The PDK used here is IHP SG13G2 with a modified .lib file: the timing, capacitance and power values were changed, while the .lef, .gds and wire RC files are unchanged. All results below are for the modified .lib, and differ from what the original PDK gives.

==> src/rtl/ym_phase_gen.sv <==
// rtl/ym_phase_gen.sv - two-phase c1/c2 enable generator with programmable divisor and slot counter
module ym_phase_gen #(
    parameter int DIV_WIDTH  = 4,
    parameter int SLOT_COUNT = 24,
    parameter int SLOT_WIDTH = 5
) (
    input  logic                  MCLK,
    input  logic                  reset,
    input  logic                  run,
    input  logic [DIV_WIDTH-1:0]  div_cfg,
    input  logic                  ext_sync,
    output logic                  c1,
    output logic                  c2,
    output logic [SLOT_WIDTH-1:0] slot,
    output logic                  slot_last,
    output logic                  frame_sync
);

    localparam int PW = DIV_WIDTH + 1;
    localparam logic [SLOT_WIDTH-1:0] SLOT_LAST = SLOT_WIDTH'(SLOT_COUNT - 1);

    logic [PW-1:0]         pc_q, pc_d;
    logic [PW-1:0]         n_act_q, n_act_d;
    logic [PW-1:0]         n_cfg, half;
    logic                  wrap, adv;
    logic                  load_q;
    logic                  sp_q, sp_d;
    logic [SLOT_WIDTH-1:0] slot_q, slot_d;
    logic                  c1_q, c1_d;
    logic                  c2_q, c2_d;
    logic                  last_q, last_d;
    logic                  fs_q, fs_d;

    always_comb begin
        n_cfg = PW'(div_cfg) + PW'(2);
        half  = n_act_q >> 1;
        wrap  = (pc_q == n_act_q - PW'(1));
        adv   = run & (pc_q == half);

        pc_d = pc_q;
        if (run) begin
            pc_d = wrap ? '0 : pc_q + PW'(1);
        end

        // Divisor only changes on a period boundary so a running period is never stretched mid-way.
        n_act_d = n_act_q;
        if (load_q || (run && wrap)) begin
            n_act_d = n_cfg;
        end

        slot_d = slot_q;
        if (adv) begin
            if (sp_q || (slot_q == SLOT_LAST)) begin
                slot_d = '0;
            end else begin
                slot_d = slot_q + SLOT_WIDTH'(1);
            end
        end

        // A resync request arriving on the consuming edge survives for the following advance.
        sp_d   = ext_sync | (sp_q & ~adv);
        c1_d   = run & (pc_q == '0);
        c2_d   = adv;
        fs_d   = c1_d & (slot_q == '0);
        last_d = (slot_d == SLOT_LAST);
    end

    always_ff @(posedge MCLK) begin
        if (reset) begin
            pc_q    <= '0;
            n_act_q <= PW'(2);
            load_q  <= 1'b1;
            sp_q    <= 1'b0;
            slot_q  <= '0;
            c1_q    <= 1'b0;
            c2_q    <= 1'b0;
            last_q  <= 1'b0;
            fs_q    <= 1'b0;
        end else begin
            pc_q    <= pc_d;
            n_act_q <= n_act_d;
            load_q  <= 1'b0;
            sp_q    <= sp_d;
            slot_q  <= slot_d;
            c1_q    <= c1_d;
            c2_q    <= c2_d;
            last_q  <= last_d;
            fs_q    <= fs_d;
        end
    end

    assign c1         = c1_q;
    assign c2         = c2_q;
    assign slot       = slot_q;
    assign slot_last  = last_q;
    assign frame_sync = fs_q;

endmodule

==> config.mk <==
export PLATFORM = ihp-sg13g2
export DESIGN_NAME = ym_phase_gen
export DESIGN_NICKNAME = d
export VERILOG_FILES = /design/src/rtl/ym_phase_gen.sv
export SDC_FILE = /design/constraint.sdc
export NUM_CORES = 1
export LEC_CHECK = 0
export BUFFER_PORTS_ARGS = -buffer_cell sg13g2_buf_4
export CAP_MARGIN = 0
export CORE_MARGIN = 24
export CORE_UTILIZATION = 50
export CTS_CLUSTER_DIAMETER = 60
export CTS_CLUSTER_SIZE = 4
export DETAILED_ROUTE_END_ITERATION = 10
export GPL_TIMING_DRIVEN = 1
export LIB_FILES = /design/modified/sg13g2_stdcell_typ_1p20V_25C.lib
export PLACE_DENSITY = 0.74
export SLEW_MARGIN = 20
export SYNTH_ARGS = -nofsm -noshare
export SYNTH_HDL_FRONTEND = slang
export SYNTH_SLANG_ARGS = --single-unit
==> constraint.sdc <==
create_clock -name MCLK -period 1.3 [get_ports MCLK]
set_input_delay 0.065 -clock MCLK [delete_from_list [all_inputs] [get_ports MCLK]]
set_output_delay 0.065 -clock MCLK [all_outputs]
set_load 0.03 [all_outputs]
==> ihp-sg13g2_excerpts/config.mk <==
# From ihp-sg13g2/config.mk (excerpt)
# A value set with ?= is a default, which the design's own settings replace.
export DONT_USE_CELLS += \
sg13g2_lgcp_1 \
sg13g2_sighold \
sg13g2_slgcp_1 \
sg13g2_dfrbp_2
export CORE_MARGIN ?= 17.5
export PLACE_DENSITY ?= 0.65
export MIN_ROUTING_LAYER    ?= Metal2
export MAX_ROUTING_LAYER    ?= Metal5
==> ihp-sg13g2_excerpts/tech.lef <==
# From ihp-sg13g2/lef/sg13g2_tech.lef (excerpt)
LAYER Metal1
  TYPE ROUTING ;
  DIRECTION HORIZONTAL ;
  PITCH 0.42 ;
  WIDTH 0.16 ;
END Metal1
LAYER Metal2
  TYPE ROUTING ;
  DIRECTION VERTICAL ;
  PITCH 0.48 ;
  WIDTH 0.20 ;
END Metal2
LAYER Metal3
  TYPE ROUTING ;
  DIRECTION HORIZONTAL ;
  PITCH 0.42 ;
  WIDTH 0.20 ;
END Metal3
LAYER Metal4
  TYPE ROUTING ;
  DIRECTION VERTICAL ;
  PITCH 0.48 ;
  WIDTH 0.20 ;
END Metal4
LAYER Metal5
  TYPE ROUTING ;
  DIRECTION HORIZONTAL ;
  PITCH 0.42 ;
  WIDTH 0.20 ;
END Metal5
# From ihp-sg13g2/lef/sg13g2_stdcell.lef (excerpt)
SITE CoreSite
  CLASS CORE ;
  SIZE 0.48 BY 3.78 ;
END CoreSite
==> ihp-sg13g2_excerpts/setRC.tcl <==
# From ihp-sg13g2/setRC.tcl (excerpt)
# kohm/um and pF/um, for estimates until the routed wires are extracted.
set_layer_rc -layer Metal2 -resistance 2.53519E-03 -capacitance 1.69121E-04
set_layer_rc -layer Metal3 -resistance 1.54329E-03 -capacitance 1.82832E-04
set_layer_rc -layer Metal4 -resistance 6.31424E-04 -capacitance 1.66454E-04
set_layer_rc -layer Metal5 -resistance 6.84051E-04 -capacitance 8.57431E-05
set_wire_rc -signal -resistance 2.07259E-03 -capacitance 1.73072E-04
set_wire_rc -clock -resistance 2.48603E-03 -capacitance 1.44812E-04
==> ihp-sg13g2_excerpts/modified/cells.lib <==
/* modified .lib: these are not the original PDK's values */
/* Excerpt of the modified library that the flow read. It holds, for a selection of cell families,
   the type with the most instances after synthesis of the first run. Some cells of the worst setup
   path after synthesis of the first run are included. Delay tables are given for some arcs of that
   path, cut to the rows and columns near its slews and loads. Of an arc's conditions, only those
   that set its delay on the path are kept. The other tables are samples, cut to their first index
   points. Other cells, attributes and tables are omitted. */
/* /design/modified/sg13g2_stdcell_typ_1p20V_25C.lib (modified) */
library (sg13g2_stdcell_typ_1p20V_25C) {
  delay_model : table_lookup;
  capacitive_load_unit (1,pf);
  leakage_power_unit : "1pW";
  time_unit : "1ns";
  voltage_unit : "1V";
  nom_voltage : 1.2;
  power_lut_template (POWER_7x7ds1) {
    variable_1 : input_transition_time;
    variable_2 : total_output_net_capacitance;
  }
  lu_table_template (TIMING_DELAY_7x7ds1) {
    variable_1 : input_net_transition;
    variable_2 : total_output_net_capacitance;
  }
  power_lut_template (passive_POWER_7x1ds1) {
    variable_1 : input_transition_time;
  }
  cell (sg13g2_a221oi_1) {
    area : 14.5152;
    pin (Y) {
      direction : "output";
      function : "!((A1*A2)+(B1*B2)+C1)";
      timing () {
        related_pin : "B1";
        timing_sense : negative_unate;
        timing_type : combinational;
        when : "(A1 * !A2 * B2 * !C1)";
        cell_fall (TIMING_DELAY_7x7ds1) {
          index_1 ("0.0966, 0.174");
          index_2 ("0.001, 0.0234, 0.039");
          values ( \
            "0.0872758, 0.20664, 0.279951", \
            "0.10996, 0.248849, 0.325953" \
          );
        }
      }
    }
    pin (A1) {
      direction : "input";
      capacitance : 0.00237324;
      rise_capacitance : 0.002353;
      fall_capacitance : 0.00239348;
    }
    pin (A2) {
      direction : "input";
      capacitance : 0.00240198;
      rise_capacitance : 0.00244061;
      fall_capacitance : 0.00236335;
    }
    pin (B1) {
      direction : "input";
      capacitance : 0.00233962;
      rise_capacitance : 0.00233297;
      fall_capacitance : 0.00234628;
    }
    pin (B2) {
      direction : "input";
      capacitance : 0.00241647;
      rise_capacitance : 0.0024682;
      fall_capacitance : 0.00236475;
    }
    pin (C1) {
      direction : "input";
      capacitance : 0.00228472;
      rise_capacitance : 0.0023467;
      fall_capacitance : 0.00222274;
    }
  }
  cell (sg13g2_a22oi_1) {
    area : 10.8486;
    cell_leakage_power : 87.485;
    pin (Y) {
      direction : "output";
      function : "!((A1*A2)+(B1*B2))";
    }
    pin (A1) {
      direction : "input";
      capacitance : 0.00248289;
      rise_capacitance : 0.00246446;
      fall_capacitance : 0.00250132;
    }
    pin (A2) {
      direction : "input";
      capacitance : 0.00247655;
      rise_capacitance : 0.00251765;
      fall_capacitance : 0.00243546;
    }
    pin (B1) {
      direction : "input";
      capacitance : 0.0024303;
      rise_capacitance : 0.00254004;
      fall_capacitance : 0.00232056;
    }
    pin (B2) {
      direction : "input";
      capacitance : 0.00241231;
      rise_capacitance : 0.00246303;
      fall_capacitance : 0.0023616;
    }
  }
  cell (sg13g2_and3_1) {
    area : 12.7008;
    cell_leakage_power : 131.996;
    pin (X) {
      direction : "output";
      function : "(A*B*C)";
      timing () {
        related_pin : "A";
        timing_sense : positive_unate;
        timing_type : combinational;
        cell_rise (TIMING_DELAY_7x7ds1) {
          index_1 ("0.0186, 0.0966, 0.174");
          index_2 ("0.001, 0.0234, 0.039");
          values ( \
            "0.118669, 0.218471, 0.276502", \
            "0.160644, 0.26112, 0.319531", \
            "0.191201, 0.293703, 0.352143" \
          );
        }
      }
    }
    pin (A) {
      direction : "input";
      capacitance : 0.00248501;
      rise_capacitance : 0.00247803;
      fall_capacitance : 0.00249197;
    }
    pin (B) {
      direction : "input";
      capacitance : 0.00246412;
      rise_capacitance : 0.0025054;
      fall_capacitance : 0.00242284;
    }
    pin (C) {
      direction : "input";
      capacitance : 0.00247203;
      rise_capacitance : 0.00252508;
      fall_capacitance : 0.00241898;
    }
  }
  cell (sg13g2_buf_1) {
    area : 7.2576;
    cell_leakage_power : 105.904;
    pin (X) {
      direction : "output";
      function : "A";
      timing () {
        related_pin : "A";
        timing_sense : positive_unate;
        timing_type : combinational;
        cell_rise (TIMING_DELAY_7x7ds1) {
          index_1 ("0.0186, 0.0966");
          index_2 ("0.001, 0.0234, 0.039");
          values ( \
            "0.054671, 0.126847, 0.17478", \
            "0.0912717, 0.164151, 0.212163" \
          );
        }
      }
    }
    pin (A) {
      direction : "input";
      capacitance : 0.00199178;
      rise_capacitance : 0.0020176;
      fall_capacitance : 0.00196596;
    }
  }
  cell (sg13g2_dfrbpq_1) {
    area : 48.9888;
    cell_leakage_power : 357.361;
    pin (Q) {
      direction : "output";
      function : "IQ";
      timing () {
        related_pin : "CLK";
        timing_sense : non_unate;
        timing_type : rising_edge;
        cell_rise (TIMING_DELAY_7x7ds1) {
          index_1 ("0.0186, 0.0966");
          index_2 ("0.039, 0.0648");
          values ( \
            "0.357577, 0.454602", \
            "0.409231, 0.505772" \
          );
        }
      }
    }
    pin (CLK) {
      direction : "input";
      capacitance : 0.00218805;
      rise_capacitance : 0.00234579;
      fall_capacitance : 0.00200402;
      internal_power () {
        rise_power (passive_POWER_7x1ds1) {
          index_1 ("0.0186, 0.0966");
          values ( \
            "0.00972118, 0.00938124" \
          );
        }
      }
    }
    pin (D) {
      direction : "input";
      capacitance : 0.0011215;
      rise_capacitance : 0.00111353;
      fall_capacitance : 0.00112948;
    }
    pin (RESET_B) {
      direction : "input";
      capacitance : 0.00401846;
      rise_capacitance : 0.00402631;
      fall_capacitance : 0.00401192;
    }
    ff (IQ,IQN) {
      clear : "RESET_B'";
      clocked_on : "CLK";
      next_state : "D";
    }
  }
  cell (sg13g2_inv_1) {
    area : 5.4432;
    cell_leakage_power : 39.692;
    pin (Y) {
      direction : "output";
      function : "!(A)";
      timing () {
        related_pin : "A";
        timing_sense : negative_unate;
        timing_type : combinational;
        cell_rise (TIMING_DELAY_7x7ds1) {
          index_1 ("0.0186, 0.0966");
          index_2 ("0.001, 0.0234");
          values ( \
            "0.0207703, 0.0857459", \
            "0.0402317, 0.128653" \
          );
        }
      }
    }
    pin (A) {
      direction : "input";
      capacitance : 0.00272408;
      rise_capacitance : 0.00277324;
      fall_capacitance : 0.00267492;
    }
  }
  cell (sg13g2_mux2_1) {
    area : 18.144;
    cell_leakage_power : 150.267;
    pin (X) {
      direction : "output";
      function : "(!S*A0)+(S*A1)";
      timing () {
        related_pin : "A0";
        timing_sense : positive_unate;
        timing_type : combinational;
        cell_rise (TIMING_DELAY_7x7ds1) {
          index_1 ("0.0186, 0.0966");
          index_2 ("0.001, 0.0234, 0.039");
          values ( \
            "0.0793178, 0.150218, 0.194784", \
            "0.114972, 0.186207, 0.23087" \
          );
        }
      }
    }
    pin (A0) {
      direction : "input";
      capacitance : 0.00230786;
      rise_capacitance : 0.0023431;
      fall_capacitance : 0.00227261;
    }
    pin (A1) {
      direction : "input";
      capacitance : 0.00239423;
      rise_capacitance : 0.00242933;
      fall_capacitance : 0.00235913;
    }
    pin (S) {
      direction : "input";
      capacitance : 0.00419176;
      rise_capacitance : 0.00423017;
      fall_capacitance : 0.00415334;
    }
  }
  cell (sg13g2_nand2_1) {
    area : 7.2576;
    cell_leakage_power : 103.182;
    pin (Y) {
      direction : "output";
      function : "!(A*B)";
    }
    pin (A) {
      direction : "input";
      capacitance : 0.00230874;
      rise_capacitance : 0.00234211;
      fall_capacitance : 0.00227538;
    }
    pin (B) {
      direction : "input";
      capacitance : 0.0023825;
      rise_capacitance : 0.00247682;
      fall_capacitance : 0.00228816;
    }
  }
  cell (sg13g2_nand3_1) {
    area : 9.072;
    pin (Y) {
      direction : "output";
      function : "!(A*B*C)";
      timing () {
        related_pin : "A";
        timing_sense : negative_unate;
        timing_type : combinational;
        cell_fall (TIMING_DELAY_7x7ds1) {
          index_1 ("0.174, 0.3294, 0.6408");
          index_2 ("0.001, 0.0234");
          values ( \
            "0.0976218, 0.287655", \
            "0.123286, 0.354776", \
            "0.160567, 0.457925" \
          );
        }
      }
    }
    pin (A) {
      direction : "input";
      capacitance : 0.00230382;
      rise_capacitance : 0.00233259;
      fall_capacitance : 0.00227504;
    }
    pin (B) {
      direction : "input";
      capacitance : 0.00240759;
      rise_capacitance : 0.00249193;
      fall_capacitance : 0.00232326;
    }
    pin (C) {
      direction : "input";
      capacitance : 0.00238334;
      rise_capacitance : 0.0024802;
      fall_capacitance : 0.00228647;
    }
  }
  cell (sg13g2_nor3_1) {
    area : 9.072;
    cell_leakage_power : 77.969;
    pin (Y) {
      direction : "output";
      function : "!(A+B+C)";
      internal_power () {
        related_pin : "C";
        rise_power (POWER_7x7ds1) {
          index_1 ("0.0186, 0.0966");
          index_2 ("0.001, 0.0234");
          values ( \
            "0.00367221, 0.00407615", \
            "0.00350533, 0.00381094" \
          );
        }
      }
    }
    pin (A) {
      direction : "input";
      capacitance : 0.00258944;
      rise_capacitance : 0.00255431;
      fall_capacitance : 0.00262457;
    }
    pin (B) {
      direction : "input";
      capacitance : 0.00259914;
      rise_capacitance : 0.00259088;
      fall_capacitance : 0.00260742;
    }
    pin (C) {
      direction : "input";
      capacitance : 0.00249293;
      rise_capacitance : 0.00255951;
      fall_capacitance : 0.00242635;
    }
  }
  cell (sg13g2_nor4_2) {
    area : 21.7728;
    pin (Y) {
      direction : "output";
      function : "!(A+B+C+D)";
      timing () {
        related_pin : "B";
        timing_sense : negative_unate;
        timing_type : combinational;
        cell_rise (TIMING_DELAY_7x7ds1) {
          index_1 ("0.0186, 0.0966, 0.174, 0.3294");
          index_2 ("0.001, 0.0468, 0.078");
          values ( \
            "0.151091, 0.541317, 0.803327", \
            "0.187116, 0.579229, 0.841763", \
            "0.210563, 0.609382, 0.872471", \
            "0.24287, 0.666558, 0.931063" \
          );
        }
      }
      timing () {
        related_pin : "C";
        timing_sense : negative_unate;
        timing_type : combinational;
        cell_rise (TIMING_DELAY_7x7ds1) {
          index_1 ("0.174, 0.3294, 0.6408");
          index_2 ("0.001, 0.0468");
          values ( \
            "0.186134, 0.592022", \
            "0.218548, 0.661906", \
            "0.261477, 0.788404" \
          );
        }
      }
    }
    pin (A) {
      direction : "input";
      capacitance : 0.00495264;
      rise_capacitance : 0.00489542;
      fall_capacitance : 0.00500984;
    }
    pin (B) {
      direction : "input";
      capacitance : 0.00491676;
      rise_capacitance : 0.00490184;
      fall_capacitance : 0.00493167;
    }
    pin (C) {
      direction : "input";
      capacitance : 0.00487797;
      rise_capacitance : 0.00490213;
      fall_capacitance : 0.00485381;
    }
    pin (D) {
      direction : "input";
      capacitance : 0.00475921;
      rise_capacitance : 0.00491806;
      fall_capacitance : 0.00460036;
    }
  }
  cell (sg13g2_o21ai_1) {
    area : 9.072;
    cell_leakage_power : 124.107;
    pin (Y) {
      direction : "output";
      function : "!((A1+A2)*B1)";
      timing () {
        related_pin : "A1";
        timing_sense : negative_unate;
        timing_type : combinational;
        cell_rise (TIMING_DELAY_7x7ds1) {
          index_1 ("0.0186, 0.0966, 0.174");
          index_2 ("0.001, 0.0234");
          values ( \
            "0.0755309, 0.252699", \
            "0.107744, 0.289316", \
            "0.128689, 0.320654" \
          );
        }
      }
    }
    pin (A1) {
      direction : "input";
      capacitance : 0.00316926;
      rise_capacitance : 0.00325633;
      fall_capacitance : 0.00308218;
    }
    pin (A2) {
      direction : "input";
      capacitance : 0.00314016;
      rise_capacitance : 0.00331589;
      fall_capacitance : 0.00296444;
    }
    pin (B1) {
      direction : "input";
      capacitance : 0.00301705;
      rise_capacitance : 0.00310164;
      fall_capacitance : 0.00293246;
    }
  }
  cell (sg13g2_or4_2) {
    area : 16.3296;
    cell_leakage_power : 98.6493;
    pin (X) {
      direction : "output";
      function : "(A+B+C+D)";
      timing () {
        related_pin : "A";
        timing_sense : positive_unate;
        timing_type : combinational;
        cell_rise (TIMING_DELAY_7x7ds1) {
          index_1 ("0.0186, 0.0966, 0.174");
          index_2 ("0.001, 0.0468");
          values ( \
            "0.0847092, 0.167137", \
            "0.134178, 0.216878", \
            "0.170189, 0.254853" \
          );
        }
      }
    }
    pin (A) {
      direction : "input";
      capacitance : 0.0030815;
      rise_capacitance : 0.00309432;
      fall_capacitance : 0.00306868;
    }
    pin (B) {
      direction : "input";
      capacitance : 0.00299416;
      rise_capacitance : 0.00303269;
      fall_capacitance : 0.00295562;
    }
    pin (C) {
      direction : "input";
      capacitance : 0.0029562;
      rise_capacitance : 0.00301466;
      fall_capacitance : 0.00289774;
    }
    pin (D) {
      direction : "input";
      capacitance : 0.00285367;
      rise_capacitance : 0.00297983;
      fall_capacitance : 0.00272753;
    }
  }
  cell (sg13g2_tiehi) {
    area : 7.2576;
    cell_leakage_power : 34.8397;
    pin (L_HI) {
      direction : "output";
      function : "1";
    }
  }
  cell (sg13g2_xnor2_1) {
    area : 14.5152;
    cell_leakage_power : 177.238;
    pin (Y) {
      direction : "output";
      function : "!(A^B)";
      timing () {
        related_pin : "A";
        timing_sense : non_unate;
        timing_type : combinational;
        cell_rise (TIMING_DELAY_7x7ds1) {
          index_1 ("0.0186, 0.0966");
          index_2 ("0.001, 0.0234");
          values ( \
            "0.0402531, 0.137947", \
            "0.060634, 0.161751" \
          );
        }
      }
      internal_power () {
        related_pin : "B";
        rise_power (POWER_7x7ds1) {
          index_1 ("0.0186, 0.0966, 0.174");
          index_2 ("0.001, 0.0234, 0.039");
          values ( \
            "0.0103411, 0.0102981, 0.0100635", \
            "0.00990271, 0.0101077, 0.0100579", \
            "0.00990996, 0.0101258, 0.0100543" \
          );
        }
      }
    }
    pin (A) {
      direction : "input";
      capacitance : 0.00511583;
      rise_capacitance : 0.00514603;
      fall_capacitance : 0.00508563;
    }
    pin (B) {
      direction : "input";
      capacitance : 0.00463036;
      rise_capacitance : 0.00464975;
      fall_capacitance : 0.00461098;
    }
  }
}
Results with the modified .lib:
[Word-level counts from Yosys, hierarchy flattened]
Index checks and enable logic that the tools add are counted.
Word-level totals
  word-level logic and storage cells: 32
  input bits: 8
  output and inout bits: 9
  register bits: 21
Cells by class
  muxes and demuxes: 4
  $add $sub $neg: 4
  equality and inequality tests: 4
  reductions and logical operators: 5
  bitwise logic cells: 6
Operators by type and width (count)
  $mux W5: 3
  $add A5 B1 Y5 const B: 2
  $eq A5 B5 Y1 const B: 2
  $logic_not A5 Y1: 2
  $add A4 B2 Y5 const B: 1
  $eq A5 B4 Y1: 1
  $eq A5 B5 Y1: 1
  $sub A5 B1 Y5 const B: 1
  $and A1 B1 Y1: 4
  $logic_or A1 B1 Y1: 2
  $logic_and A1 B1 Y1: 1
  $mux W1: 1
  $not A1 Y1: 1
  $or A1 B1 Y1: 1

[Depth between registers and ports, before layout]
Gate-level depths: netlist of the first run.
  word-level depth: 5
  gate-level depth with buffers: 7
  depth with buffers taken out: 5

[Worst setup path before layout of the first run]
Ideal clock, no wire load.
  kind: register to register
  from: reg slot_q[0] (netlist: slot[0])
  to: reg last_q (netlist: slot_last)
  setup time: 0.198 ns
  arrival time: 1.153 ns
  clock period less this slack: 1.350 ns
  setup slack: -0.050 ns
  required time: 1.102 ns
  buffers on the path: 0
  stages on the path, launching flop included: 5
  cells stage by stage: dfrbpq_1 -> nand3_1 -> nor4_2 -> a221oi_1 -> nor4_2
On the way
  cells in the longest elaborated chain, start to end: 5
  elaborated cells between the ends (all ways): 6
  classes of those cells: add/sub (1); eq/ne (2); mux (2); reduce/logical (1)
RTL lines
  start: declaration: line 28  | logic [SLOT_WIDTH-1:0] slot_q, slot_d;
  start signal: assignment: line 84  | slot_q <= slot_d;
  branches (longest 3 deep; another with $add A5 B1 Y5)
  $mux W5 *: line 52  | if (adv) begin
  $eq A5 B5 Y1 *: line 65  | last_d = (slot_d == SLOT_LAST);
  end signal: assignment: line 87  | last_q <= last_d;
  end: declaration: line 31  | logic last_q, last_d;
Every way passes the cells marked *.
A chain may end at the register's enable or synchronous reset.

[Final worst setup path of the first run]
  from: reg pc_q[0]
  to: reg slot_q[4] (netlist: slot[4])
On the way
  cells in the longest elaborated chain, start to end: 3
RTL lines
  start: declaration: line 22  | logic [PW-1:0] pc_q, pc_d;
  start signal: assignment: line 80  | pc_q <= pc_d;
  $eq A5 B4 Y1: line 38  | adv = run & (pc_q == half);
  $and A1 B1 Y1: line 38
  $mux W5: line 52
No other way between the ends.

[Cells and area after synthesis of the first run, for the excerpt's cell types]
Cells by type
  dfrbpq_1: count 21, area of all instances 1028.8 um^2
  nor3_1: count 14, area of all instances 127.0 um^2
  o21ai_1: count 10, area of all instances 90.7 um^2
  nand2_1: count 9, area of all instances 65.3 um^2
  xnor2_1: count 8, area of all instances 116.1 um^2
  nand3_1: count 8, area of all instances 72.6 um^2
  inv_1: count 8, area of all instances 43.5 um^2
  a22oi_1: count 7, area of all instances 75.9 um^2
  or4_2: count 5, area of all instances 81.6 um^2
  and3_1: count 4, area of all instances 50.8 um^2
  nor4_2: count 3, area of all instances 65.3 um^2
  buf_1: count 3, area of all instances 21.8 um^2
  mux2_1: count 1, area of all instances 18.1 um^2
  a221oi_1: count 1, area of all instances 14.5 um^2
  tiehi: count 1, area of all instances 7.3 um^2
  types not in the excerpt (16): count 48, area of all instances 560.6 um^2
  total: count 151, area of all instances 2440.1 um^2

[Cell delays on the worst setup path before layout of the first run]
Ideal clock, no wire load.
Launch
  kind: register to register
  launch clock arrival: 0.0000 ns
Arcs
  dfrbpq_1: pins CLK->Q, edge in and out rise->rise, slew at the input 0.0000 ns, fanout 9, load capacitance 0.0499 pF, arc delay 0.3863 ns, arrival at the output 0.3863 ns
  nand3_1: pins A->Y, edge in and out rise->fall, slew at the input 0.2826 ns, fanout 4, load capacitance 0.0122 pF, arc delay 0.2251 ns, arrival at the output 0.6114 ns
  nor4_2: pins C->Y, edge in and out fall->rise, slew at the input 0.1858 ns, fanout 1, load capacitance 0.0023 pF, arc delay 0.2005 ns, arrival at the output 0.8119 ns
  a221oi_1: pins B1->Y, edge in and out rise->fall, slew at the input 0.1423 ns, fanout 2, load capacitance 0.0074 pF, arc delay 0.1379 ns, arrival at the output 0.9499 ns
  nor4_2: pins B->Y, edge in and out fall->rise, slew at the input 0.1446 ns, fanout 1, load capacitance 0.0011 pF, arc delay 0.2026 ns, arrival at the output 1.1525 ns
End of the path
  arrival time: 1.1525 ns
  required time: 1.1022 ns
  setup slack: -0.0504 ns

Results with the modified .lib:
==> summary.txt, run 1 <==
Buffers on Ports: 16
TritonCTS clock tree: built
type of element launching the critical path: flop
Final Total Pwr: 1.51 mW
total cell area at the placement stage: 2980 µm²
core footprint: 4470 µm²
number of warnings reported in the yosys synthesis log: 1
vias post-DR: 1452
failing checks: setup timing
max-slew violation count: 0
status: finished with violations
Initial Util: 54.6%
fraction of the yosys area taken by sequential cells: 42.2%
largest fanout of any net on the critical path: 3
post-route worst setup slack: -0.205 ns
floorplan row count: 17
most area-hungry cell type in the Yosys netlist: sg13g2_dfrbpq_1
area share of the largest cell type after synthesis: 42.2%
die height: 118 µm
antenna fix cells: 0
Avg Inst Size Synth: 16.2 µm²
clock-pin transition on the worst setup and hold timing paths: 0.05 ns
type of the tightest min-delay check: in2reg
number of instances in the placed design: 214
clock latency of the later-clocked register in the worst-skew pair: 0.21 ns
WS Path Type: reg2reg
final cell count without fillers: 246
global-route wire length before repair: 8580 µm
number of instances in the synthesized netlist: 151
leakage power: 67.5 nW
Seq cells post-synth: 21
required time of the critical path: 1.34 ns
GRT Total Usage: 5.43%
Die Wd: 118 µm
final hold violation count: 0
Peak VDD IR: 6.43 mV
Critical Path End Type: flop
routed length per placed instance: 23.1 µm
TritonCTS Buffers: 5
initial antenna violation count: 0
count of cell types in the netlist: 31
launch point of the worst path: pc_q[0]
area enclosed by the die boundary: 13900 µm²
clock period minus worst slack: 1.51 ns
worst flop-to-flop path startpoint: pc_q[0]
Post-layout nets: 253
final setup skew: 0.00661 ns
CTS Root Cell: sg13g2_buf_4
worst hold slack: 0.0459 ns
highest achievable clock rate: 664 MHz
Place WS: -0.178 ns
first-pass detailed-route iteration total: 4
buffer levels on the longest clock path: 2
portion of the clock cycle consumed by the worst path in the final layout: 116%
Post-Route Setup TNS: -1.94 ns
most used flip-flop cell after synthesis: sg13g2_dfrbpq_1
vias in the first global route: 1370
max-fanout violation count: 0
highest-count cells in the layout ignoring fill and taps: 39 x sg13g2_buf_1, 21 x sg13g2_tiehi, 21 x sg13g2_buf_4
DP HPWL: 3690 µm
Synth area leaders: sg13g2_dfrbpq_1 42%, sg13g2_nor3_1 5.2%, sg13g2_xnor2_1 4.8%, sg13g2_xor2_1 4.2%, sg13g2_o21ai_1 3.7%
total number of tap cells: 0
Max H-tree Level: 2
RePlAce Congestion: 0.499
post-route Metal2 wirelength: 2860 µm
fraction of final layout cells with drive strength greater than 1: 30.9%
Final Util: 77.9%
data arrival time of the critical path: 1.55 ns
fin area: 3480 µm²
number of maximum-capacitance violations: 0
final setup vio count: 17
boundary pin count: 17
total Metal3 wirelength after detailed routing: 2210 µm
post-synthesis to final-layout area growth: 42.8%
starting DRC count in detailed routing: 144
maximum number of pins on one net before global-route repair: 9
most common cell after layout, fill and taps aside: sg13g2_buf_1
via count normalized by instance count: 5.90
netlist area before placement: 2440 µm²
power density over cell area: 433 nW/µm²
Hold Path Origin: ext_sync
grt ovf: 0
worst slew margin relative to its limit: 89.0%
overall routed net length: 5690 µm
RSZ-0062 raised after global routing: yes
residual antenna-violating net count after detailed routing: 0
Tightest Pin Transition: 0.277 ns
total Metal4 wirelength after detailed routing: 623 µm
CTS sink count: 21
Post-route DRC: 0
-- metal layers --
| layer | track usage [%] | up-vias | share of wire (%) |
|---|---|---|---|
| Metal1 | - | 718 | - |
| Metal2 | 14.3 | 641 | 50 |
| Metal3 | 8.04 | 93 | 39 |
| Metal4 | 0.101 | 0 | 11 |
| Metal5 | 0 | - | 0 |
-- path summary, 6_finish.rpt --
path / to / slack [ns] / cells past startpoint
worst max register to register: slot[4] / -0.21 / 8
worst min-delay path: sp_q / 0.05 / 3
worst min register to register: slot[1] / 0.46 / 2
worst max-delay path: slot[4] / -0.21 / 8
-- flip-flops by register name, indices dropped and copies added, names as in the netlist --
register / cells
n_act_q: 5
pc_q: 5
slot: 5
c1: 1
c2: 1
frame_sync: 1
load_q: 1
slot_last: 1
sp_q: 1
-- timing repair --
item,CTS,global route
hold buffers,1,0
endpoints found under the hold margin,1,0
setup endpoints to repair,13,19
pin swaps,21,13
setup buffers,16,8
resized for setup,23,16
-- synthesized netlist by cell type, types with 2 or more instances --
cell,count
sg13g2_a21oi_1,5
sg13g2_a22oi_1,7
sg13g2_and2_1,4
sg13g2_and3_1,4
sg13g2_buf_1,3
sg13g2_buf_8,2
sg13g2_dfrbpq_1,21
sg13g2_inv_1,8
sg13g2_nand2_1,9
sg13g2_nand2b_1,6
sg13g2_nand3_1,8
sg13g2_nor2_1,7
sg13g2_nor2b_1,4
sg13g2_nor3_1,14
sg13g2_nor4_1,3
sg13g2_nor4_2,3
sg13g2_o21ai_1,10
sg13g2_or2_1,2
sg13g2_or4_1,2
sg13g2_or4_2,5
sg13g2_xnor2_1,8
sg13g2_xor2_1,7
-- power by group --
group / switching [mW] / internal (mW) / total (mW)
registers: 0.0333 / 0.821 / 0.854
clock network: 0.125 / 0.131 / 0.256
logic: 0.205 / 0.193 / 0.398
-- worst max-delay path, stage by stage, from the launching register on --
cell             delay, ns
sg13g2_dfrbpq_2       0.28
sg13g2_buf_2          0.10
sg13g2_xnor2_1        0.08
sg13g2_buf_1          0.11
sg13g2_and3_1         0.20
sg13g2_nand2b_2       0.11
sg13g2_a221oi_1       0.27
sg13g2_buf_1          0.15
sg13g2_nor2_2         0.05
-- cell type report --
type                            count  area, µm²
Inverter                            8       43.5
Multi-Input combinational cell    114       1330
Timing Repair Buffer               74        811
Sequential cell                    21       1050
Tie cell                           21        152
Fill cell                         173        989
Clock buffer                        8       99.8
-- cells by family (layout without fill, tap and decap cells) --
logic type             Yosys count  count (layout)  synth area share, %
AND/OR/NAND/NOR                 74              74                 31.2
AO/OA/AOI/OAI                   24              24                 9.80
flip-flops                      21              21                 42.2
XOR/XNOR                        15              15                 8.92
buffers and inverters           15              90                 6.84
other                            1              21                0.297
multiplexers                     1               1                0.744
Note: power is estimated with default switching activity, not from simulation.
==> inputs of run 2 (changes only) <==
--- a/config.mk
+++ b/config.mk
@@ -5,16 +5,16 @@
 export SDC_FILE = /design/constraint.sdc
 export NUM_CORES = 1
 export LEC_CHECK = 0
-export BUFFER_PORTS_ARGS = -buffer_cell sg13g2_buf_4
 export CAP_MARGIN = 0
 export CORE_MARGIN = 24
 export CORE_UTILIZATION = 50
 export CTS_CLUSTER_DIAMETER = 60
 export CTS_CLUSTER_SIZE = 4
 export DETAILED_ROUTE_END_ITERATION = 10
+export DONT_BUFFER_PORTS = 1
 export GPL_TIMING_DRIVEN = 1
 export LIB_FILES = /design/modified/sg13g2_stdcell_typ_1p20V_25C.lib
-export PLACE_DENSITY = 0.74
+export PLACE_DENSITY = 0.7
 export SLEW_MARGIN = 20
 export SYNTH_ARGS = -nofsm -noshare
 export SYNTH_HDL_FRONTEND = slang
Results with the modified .lib:
==> run 2 against run 1 <==
  * The run still ends with setup timing unresolved
  * Wire length fell by 13%
  * First-iteration DRC count decreased by 47%
  * Largest power group unchanged
  * Critical path depth fell by 1
  * Non-clock buffer count shrank 11
  * Cell area fell by 6.6%
  * Critical endpoint unchanged
  * Sequential share of layout area up 2.2 points
  * Hold slack worse by 0.0017 ns
  * Sequential power up 1%
  * Core utilization is 5.2 points lower
==> summary.txt, run 2 (synthesized netlist as in run 1, its figures left out) <==
grt ovf: 0
RePlAce Congestion: 0.486
type of element launching the critical path: flop
type of the tightest min-delay check: in2reg
portion of the clock cycle consumed by the worst path in the final layout: 105%
required time of the critical path: 1.35 ns
antenna fix cells: 0
most common cell after layout, fill and taps aside: sg13g2_buf_1
TritonCTS Buffers: 5
area enclosed by the die boundary: 13900 µm²
overall routed net length: 4960 µm
Final Total Pwr: 1.47 mW
power density over cell area: 451 nW/µm²
clock latency of the later-clocked register in the worst-skew pair: 0.21 ns
worst slew margin relative to its limit: 89.8%
register area: 1050 µm²
Initial Util: 54.6%
maximum number of pins on one net before global-route repair: 13
DP HPWL: 3410 µm
starting DRC count in detailed routing: 77
Post-layout nets: 242
highest-count cells in the layout ignoring fill and taps: 48 x sg13g2_buf_1, 21 x sg13g2_tiehi, 11 x sg13g2_dfrbpq_1
data arrival time of the critical path: 1.41 ns
TritonCTS clock tree: built
WS Path Type: reg2reg
clock-pin transition on the worst setup and hold timing paths: 0.04 ns
global-route wire length before repair: 7750 µm
CTS sink count: 21
via count normalized by instance count: 5.63
buffer levels on the longest clock path: 2
post-synthesis to final-layout area growth: 33.3%
first-pass detailed-route iteration total: 4
GRT Total Usage: 4.91%
leakage power: 68.2 nW
Tightest Pin Transition: 0.255 ns
Post-route DRC: 0
largest fanout of any net on the critical path: 5
clock period minus worst slack: 1.37 ns
final setup skew: 0.000673 ns
die height: 118 µm
floorplan row count: 17
total of fill cells in the finished design: 209
final hold violation count: 0
CTS Root Cell: sg13g2_buf_4
post-route worst setup slack: -0.0683 ns
fin area: 3250 µm²
total number of tap cells: 0
status: finished with violations
Max H-tree Level: 2
final cell count without fillers: 235
vias post-DR: 1322
Peak VDD IR: 3.76 mV
vias in the first global route: 1274
max-fanout violation count: 0
largest stage delay on the critical path: 0.30 ns
number of instances in the placed design: 207
number of maximum-capacitance violations: 0
Cell Chain, Critical Path: buf_2 > xnor2_1 > and3_1 > nand2b_2 > a221oi_1 > buf_1 > nor2_1
core footprint: 4470 µm²
failing checks: setup timing
max-slew violation count: 0
routed length per placed instance: 21.1 µm
highest achievable clock rate: 731 MHz
Die Wd: 118 µm
combined area of the multi-input logic cells: 1330 µm²
initial antenna violation count: 0
final setup vio count: 13
residual antenna-violating net count after detailed routing: 0
fraction of final layout cells with drive strength greater than 1: 23.4%
boundary pin count: 17
Critical path buffers and inverters: 2
Critical Path End Type: flop
total cell area at the placement stage: 2780 µm²
Buffers on Ports: 0
cell with the biggest individual delay on the critical path: sg13g2_dfrbpq_2
cell class contributing the biggest share of worst-path delay: simple AND/OR/NAND/NOR gates
RSZ-0062 raised after global routing: yes
run 2: cell types whose count changed in the layout (fill, tap and decap cells not counted), sizes merged:
cell         change
buf             -14
dlygate4sd3      +3
run 2: repair_timing:
item | 4_1_cts | 5_1_grt
hold buffers | 3 | 1
setup buffers | 8 | 9
pin swaps | 20 | 16
gates cloned | 0 | 0
resized for setup | 19 | 19
endpoints found under the hold margin | 12 | 1
setup endpoints to repair | 15 | 17
run 2: per-stage QoR:
step | setup WS [ns] | setup TNS, ns | hold WS (ns) | utilization, %
global placement | -0.0645 | -0.131 | 0.116 | 62.2
finish | -0.0683 | -0.391 | 0.0442 | 72.7
detailed placement | -0.119 | -1.02 | 0.116 | 62.2
floorplan | -0.00772 | -0.00772 | 0.109 | -
CTS | -0.0687 | -0.471 | 0.0220 | 68.2
global route | -0.168 | -2.02 | 0.0401 | 72.7
run 2: path summary, 6_finish.rpt:
check	cells after the start	to	slack (ns)	startpoint
worst max register to register	7	slot[4]	-0.07	n_act_q[1]
worst max-delay path	7	slot[4]	-0.07	n_act_q[1]
worst min register to register	2	slot_last	0.47	slot[1]
worst min-delay path	3	slot_last	0.04	reset
run 2: cell type report:
type | count | area share [%]
flip-flops and latches | 21 | 32.2
repair buffers | 63 | 17.7
inverters | 8 | 1.39
clock buffers | 8 | 3.07
multi-input cells | 114 | 40.9
tie cells | 21 | 4.68
run 2: where the power goes:
part / total [mW] / internal [mW] / switching, mW
combinational: 0.344 / 0.173 / 0.171
clock: 0.261 / 0.131 / 0.130
sequential: 0.863 / 0.821 / 0.0413
total: 1.47 / 1.13 / 0.342
run 2: routing by layer:
layer	track usage (%)	wire length [µm]
Metal3	7.32	2080
Metal2	12.3	2590
Metal4	0.671	286
Metal5	0	0
run 2: worst reg2reg max path, stage delays in order, from the launching register on:
cell             delay [ns]
sg13g2_dfrbpq_2        0.30
sg13g2_buf_2           0.11
sg13g2_xnor2_1         0.07
sg13g2_and3_1          0.19
sg13g2_nand2b_2        0.08
sg13g2_a221oi_1        0.26
sg13g2_buf_1           0.14
sg13g2_nor2_1          0.04
==> inputs of run 3 (changes only) <==
==> constraint.sdc (replaced) <==
create_clock -name MCLK -period 1.3 [get_ports MCLK]
set_input_delay 0.13 -clock MCLK [delete_from_list [all_inputs] [get_ports MCLK]]
set_output_delay 0.13 -clock MCLK [all_outputs]
set_load 0.03 [all_outputs]
Results with the modified .lib:
==> run 3 against run 2 <==
  * The flow still finishes with violations (setup timing)
  * Sequential power is essentially flat
  * Clock power is essentially flat
  * Largest cell class unchanged
  * Critical path depth is the same
  * Register-to-register slack gained 0.03 ns
  * Non-clock buffer count shrank 4
  * First-iteration DRC count grew 32%
  * Core utilization shrank 1.1 points
  * Sequential share of layout area grew 0.51 points
  * Highest routed layer unchanged
  * Critical endpoint unchanged
  * Count of clock-buffer cells in the layout is the same
  * Setup slack gained 0.027 ns
  * Cell count shrank 1.7%
==> summary.txt, run 3 (synthesized netlist as in run 1, its figures left out) <==
register area: 1050 µm²
Metal3 Resource Use GR: 7.68%
vias post-DR: 1321
overall routed net length: 5000 µm
cell with the biggest individual delay on the critical path: sg13g2_dfrbpq_2
failing checks: setup timing
Critical Path End Type: flop
area enclosed by the die boundary: 13900 µm²
final setup skew: 0.00208 ns
final cell count without fillers: 231
clock-pin transition on the worst setup and hold timing paths: 0.04 ns
RSZ-0062 raised after global routing: yes
TritonCTS clock tree: built
worst slew margin relative to its limit: 90.1%
Post-layout nets: 238
total number of tap cells: 0
max-fanout violation count: 0
antenna fix cells: 0
Critical path buffers and inverters: 2
Tightest Pin Transition: 0.248 ns
final setup vio count: 13
Cell Chain, Critical Path: buf_2 > xnor2_1 > and3_1 > nand2b_2 > a221oi_1 > buf_1 > nor2_1
type of the tightest min-delay check: in2reg
Buffers on Ports: 0
starting DRC count in detailed routing: 102
boundary pin count: 17
WS Path Type: reg2reg
RePlAce Congestion: 0.486
Initial Util: 54.6%
TritonCTS Buffers: 5
leakage power: 69.6 nW
portion of the clock cycle consumed by the worst path in the final layout: 103%
cell class contributing the biggest share of worst-path delay: flip-flops
die height: 118 µm
setup slack, reg-to-reg: -0.04 ns
largest stage delay on the critical path: 0.30 ns
global-route Metal4 utilization: 0.201%
grt ovf: 0
max-slew violation count: 0
number of instances in the placed design: 207
CTS Root Cell: sg13g2_buf_4
routed length per placed instance: 21.6 µm
maximum number of pins on one net before global-route repair: 17
status: finished with violations
most common cell after layout, fill and taps aside: sg13g2_buf_1
core footprint: 4470 µm²
vias in the first global route: 1272
required time of the critical path: 1.34 ns
highest-count cells in the layout ignoring fill and taps: 45 x sg13g2_buf_1, 21 x sg13g2_tiehi, 11 x sg13g2_dfrbpq_1
Peak VDD IR: 3.59 mV
clock latency of the later-clocked register in the worst-skew pair: 0.20 ns
GRT Total Usage: 5.01%
via count normalized by instance count: 5.72
post-synthesis to final-layout area growth: 31.2%
fraction of Metal2 tracks used by global routing: 12.8%
clock period minus worst slack: 1.34 ns
first-pass detailed-route iteration total: 4
CTS sink count: 21
Post-route DRC: 0
DP HPWL: 3410 µm
initial antenna violation count: 0
residual antenna-violating net count after detailed routing: 0
largest fanout of any net on the critical path: 5
type of element launching the critical path: flop
total of fill cells in the finished design: 210
final hold violation count: 0
power density over cell area: 456 nW/µm²
combined area of the multi-input logic cells: 1320 µm²
Top Usage Layer GRT: Metal2
Die Wd: 118 µm
Final Util: 71.6%
data arrival time of the critical path: 1.38 ns
buffer levels on the longest clock path: 2
Max H-tree Level: 2
global-route wire length before repair: 7860 µm
floorplan row count: 17
fraction of final layout cells with drive strength greater than 1: 22.5%
number of maximum-capacitance violations: 0
post-route worst setup slack: -0.0409 ns
highest achievable clock rate: 746 MHz
-- run 3: area by class of cell --
cell class	instances	share of cell area, %
Inverter	8	1.42
Tie cell	21	4.76
Clock buffer	8	3.12
Multi-Input combinational cell	114	41.2
Sequential cell	21	32.7
Timing Repair Buffer	59	16.8
-- run 3: through the flow --
| stage | TNS (ns) | total power [mW] | setup WS, ns | hold WS [ns] | instance area [µm²] |
|---|---|---|---|---|---|
| global route | -1.91 | 1.55 | -0.155 | 0.0321 | 3200 |
| floorplan | -0.00772 | 1.05 | -0.00772 | 0.174 | 2590 |
| finish | -0.293 | 1.46 | -0.0409 | 0.0516 | 3200 |
| CTS | -0.452 | 1.42 | -0.0687 | 0.000414 | 3050 |
| detailed placement | -1.02 | 1.12 | -0.119 | 0.181 | 2780 |
| global placement | -0.131 | 1.11 | -0.0645 | 0.181 | 2780 |
-- run 3: per-layer routing --
layer   wire length, µm  vias to the layer above
Metal4              194                        0
Metal3             2130                       49
Metal5                0                        -
Metal2             2680                      582
Metal1                -                      690
-- run 3: path summary, 6_finish.rpt --
| path | start | endpoint | depth (start not counted) |
|---|---|---|---|
| worst max-delay path | n_act_q[1] | slot[4] | 7 |
| worst min-delay path | run | pc_q[0] | 2 |
| worst max register to register | n_act_q[1] | slot[4] | 7 |
| worst min register to register | slot[1] | slot[1] | 2 |
-- run 3: worst register-to-register path, stage by stage, from the launching register on --
cell and delay (ns):
sg13g2_dfrbpq_2 0.30, sg13g2_buf_2 0.11, sg13g2_xnor2_1 0.07, sg13g2_and3_1 0.18, sg13g2_nand2b_2 0.07, sg13g2_a221oi_1 0.25, sg13g2_buf_1 0.14, sg13g2_nor2_1 0.04
-- run 3: power by group --
part | internal [mW] | total, mW | switching [mW]
Sequential | 0.821 | 0.862 | 0.0412
Clock | 0.131 | 0.260 | 0.128
Combinational | 0.167 | 0.337 | 0.170
Total | 1.12 | 1.46 | 0.340
-- run 3: timing repair --
action,CTS,global route
pin swaps,20,16
hold endpoints to repair,5,4
hold buffers,3,1
endpoints found under the setup margin,15,17
setup buffers,8,7
resized for setup,19,15
cloned,0,0
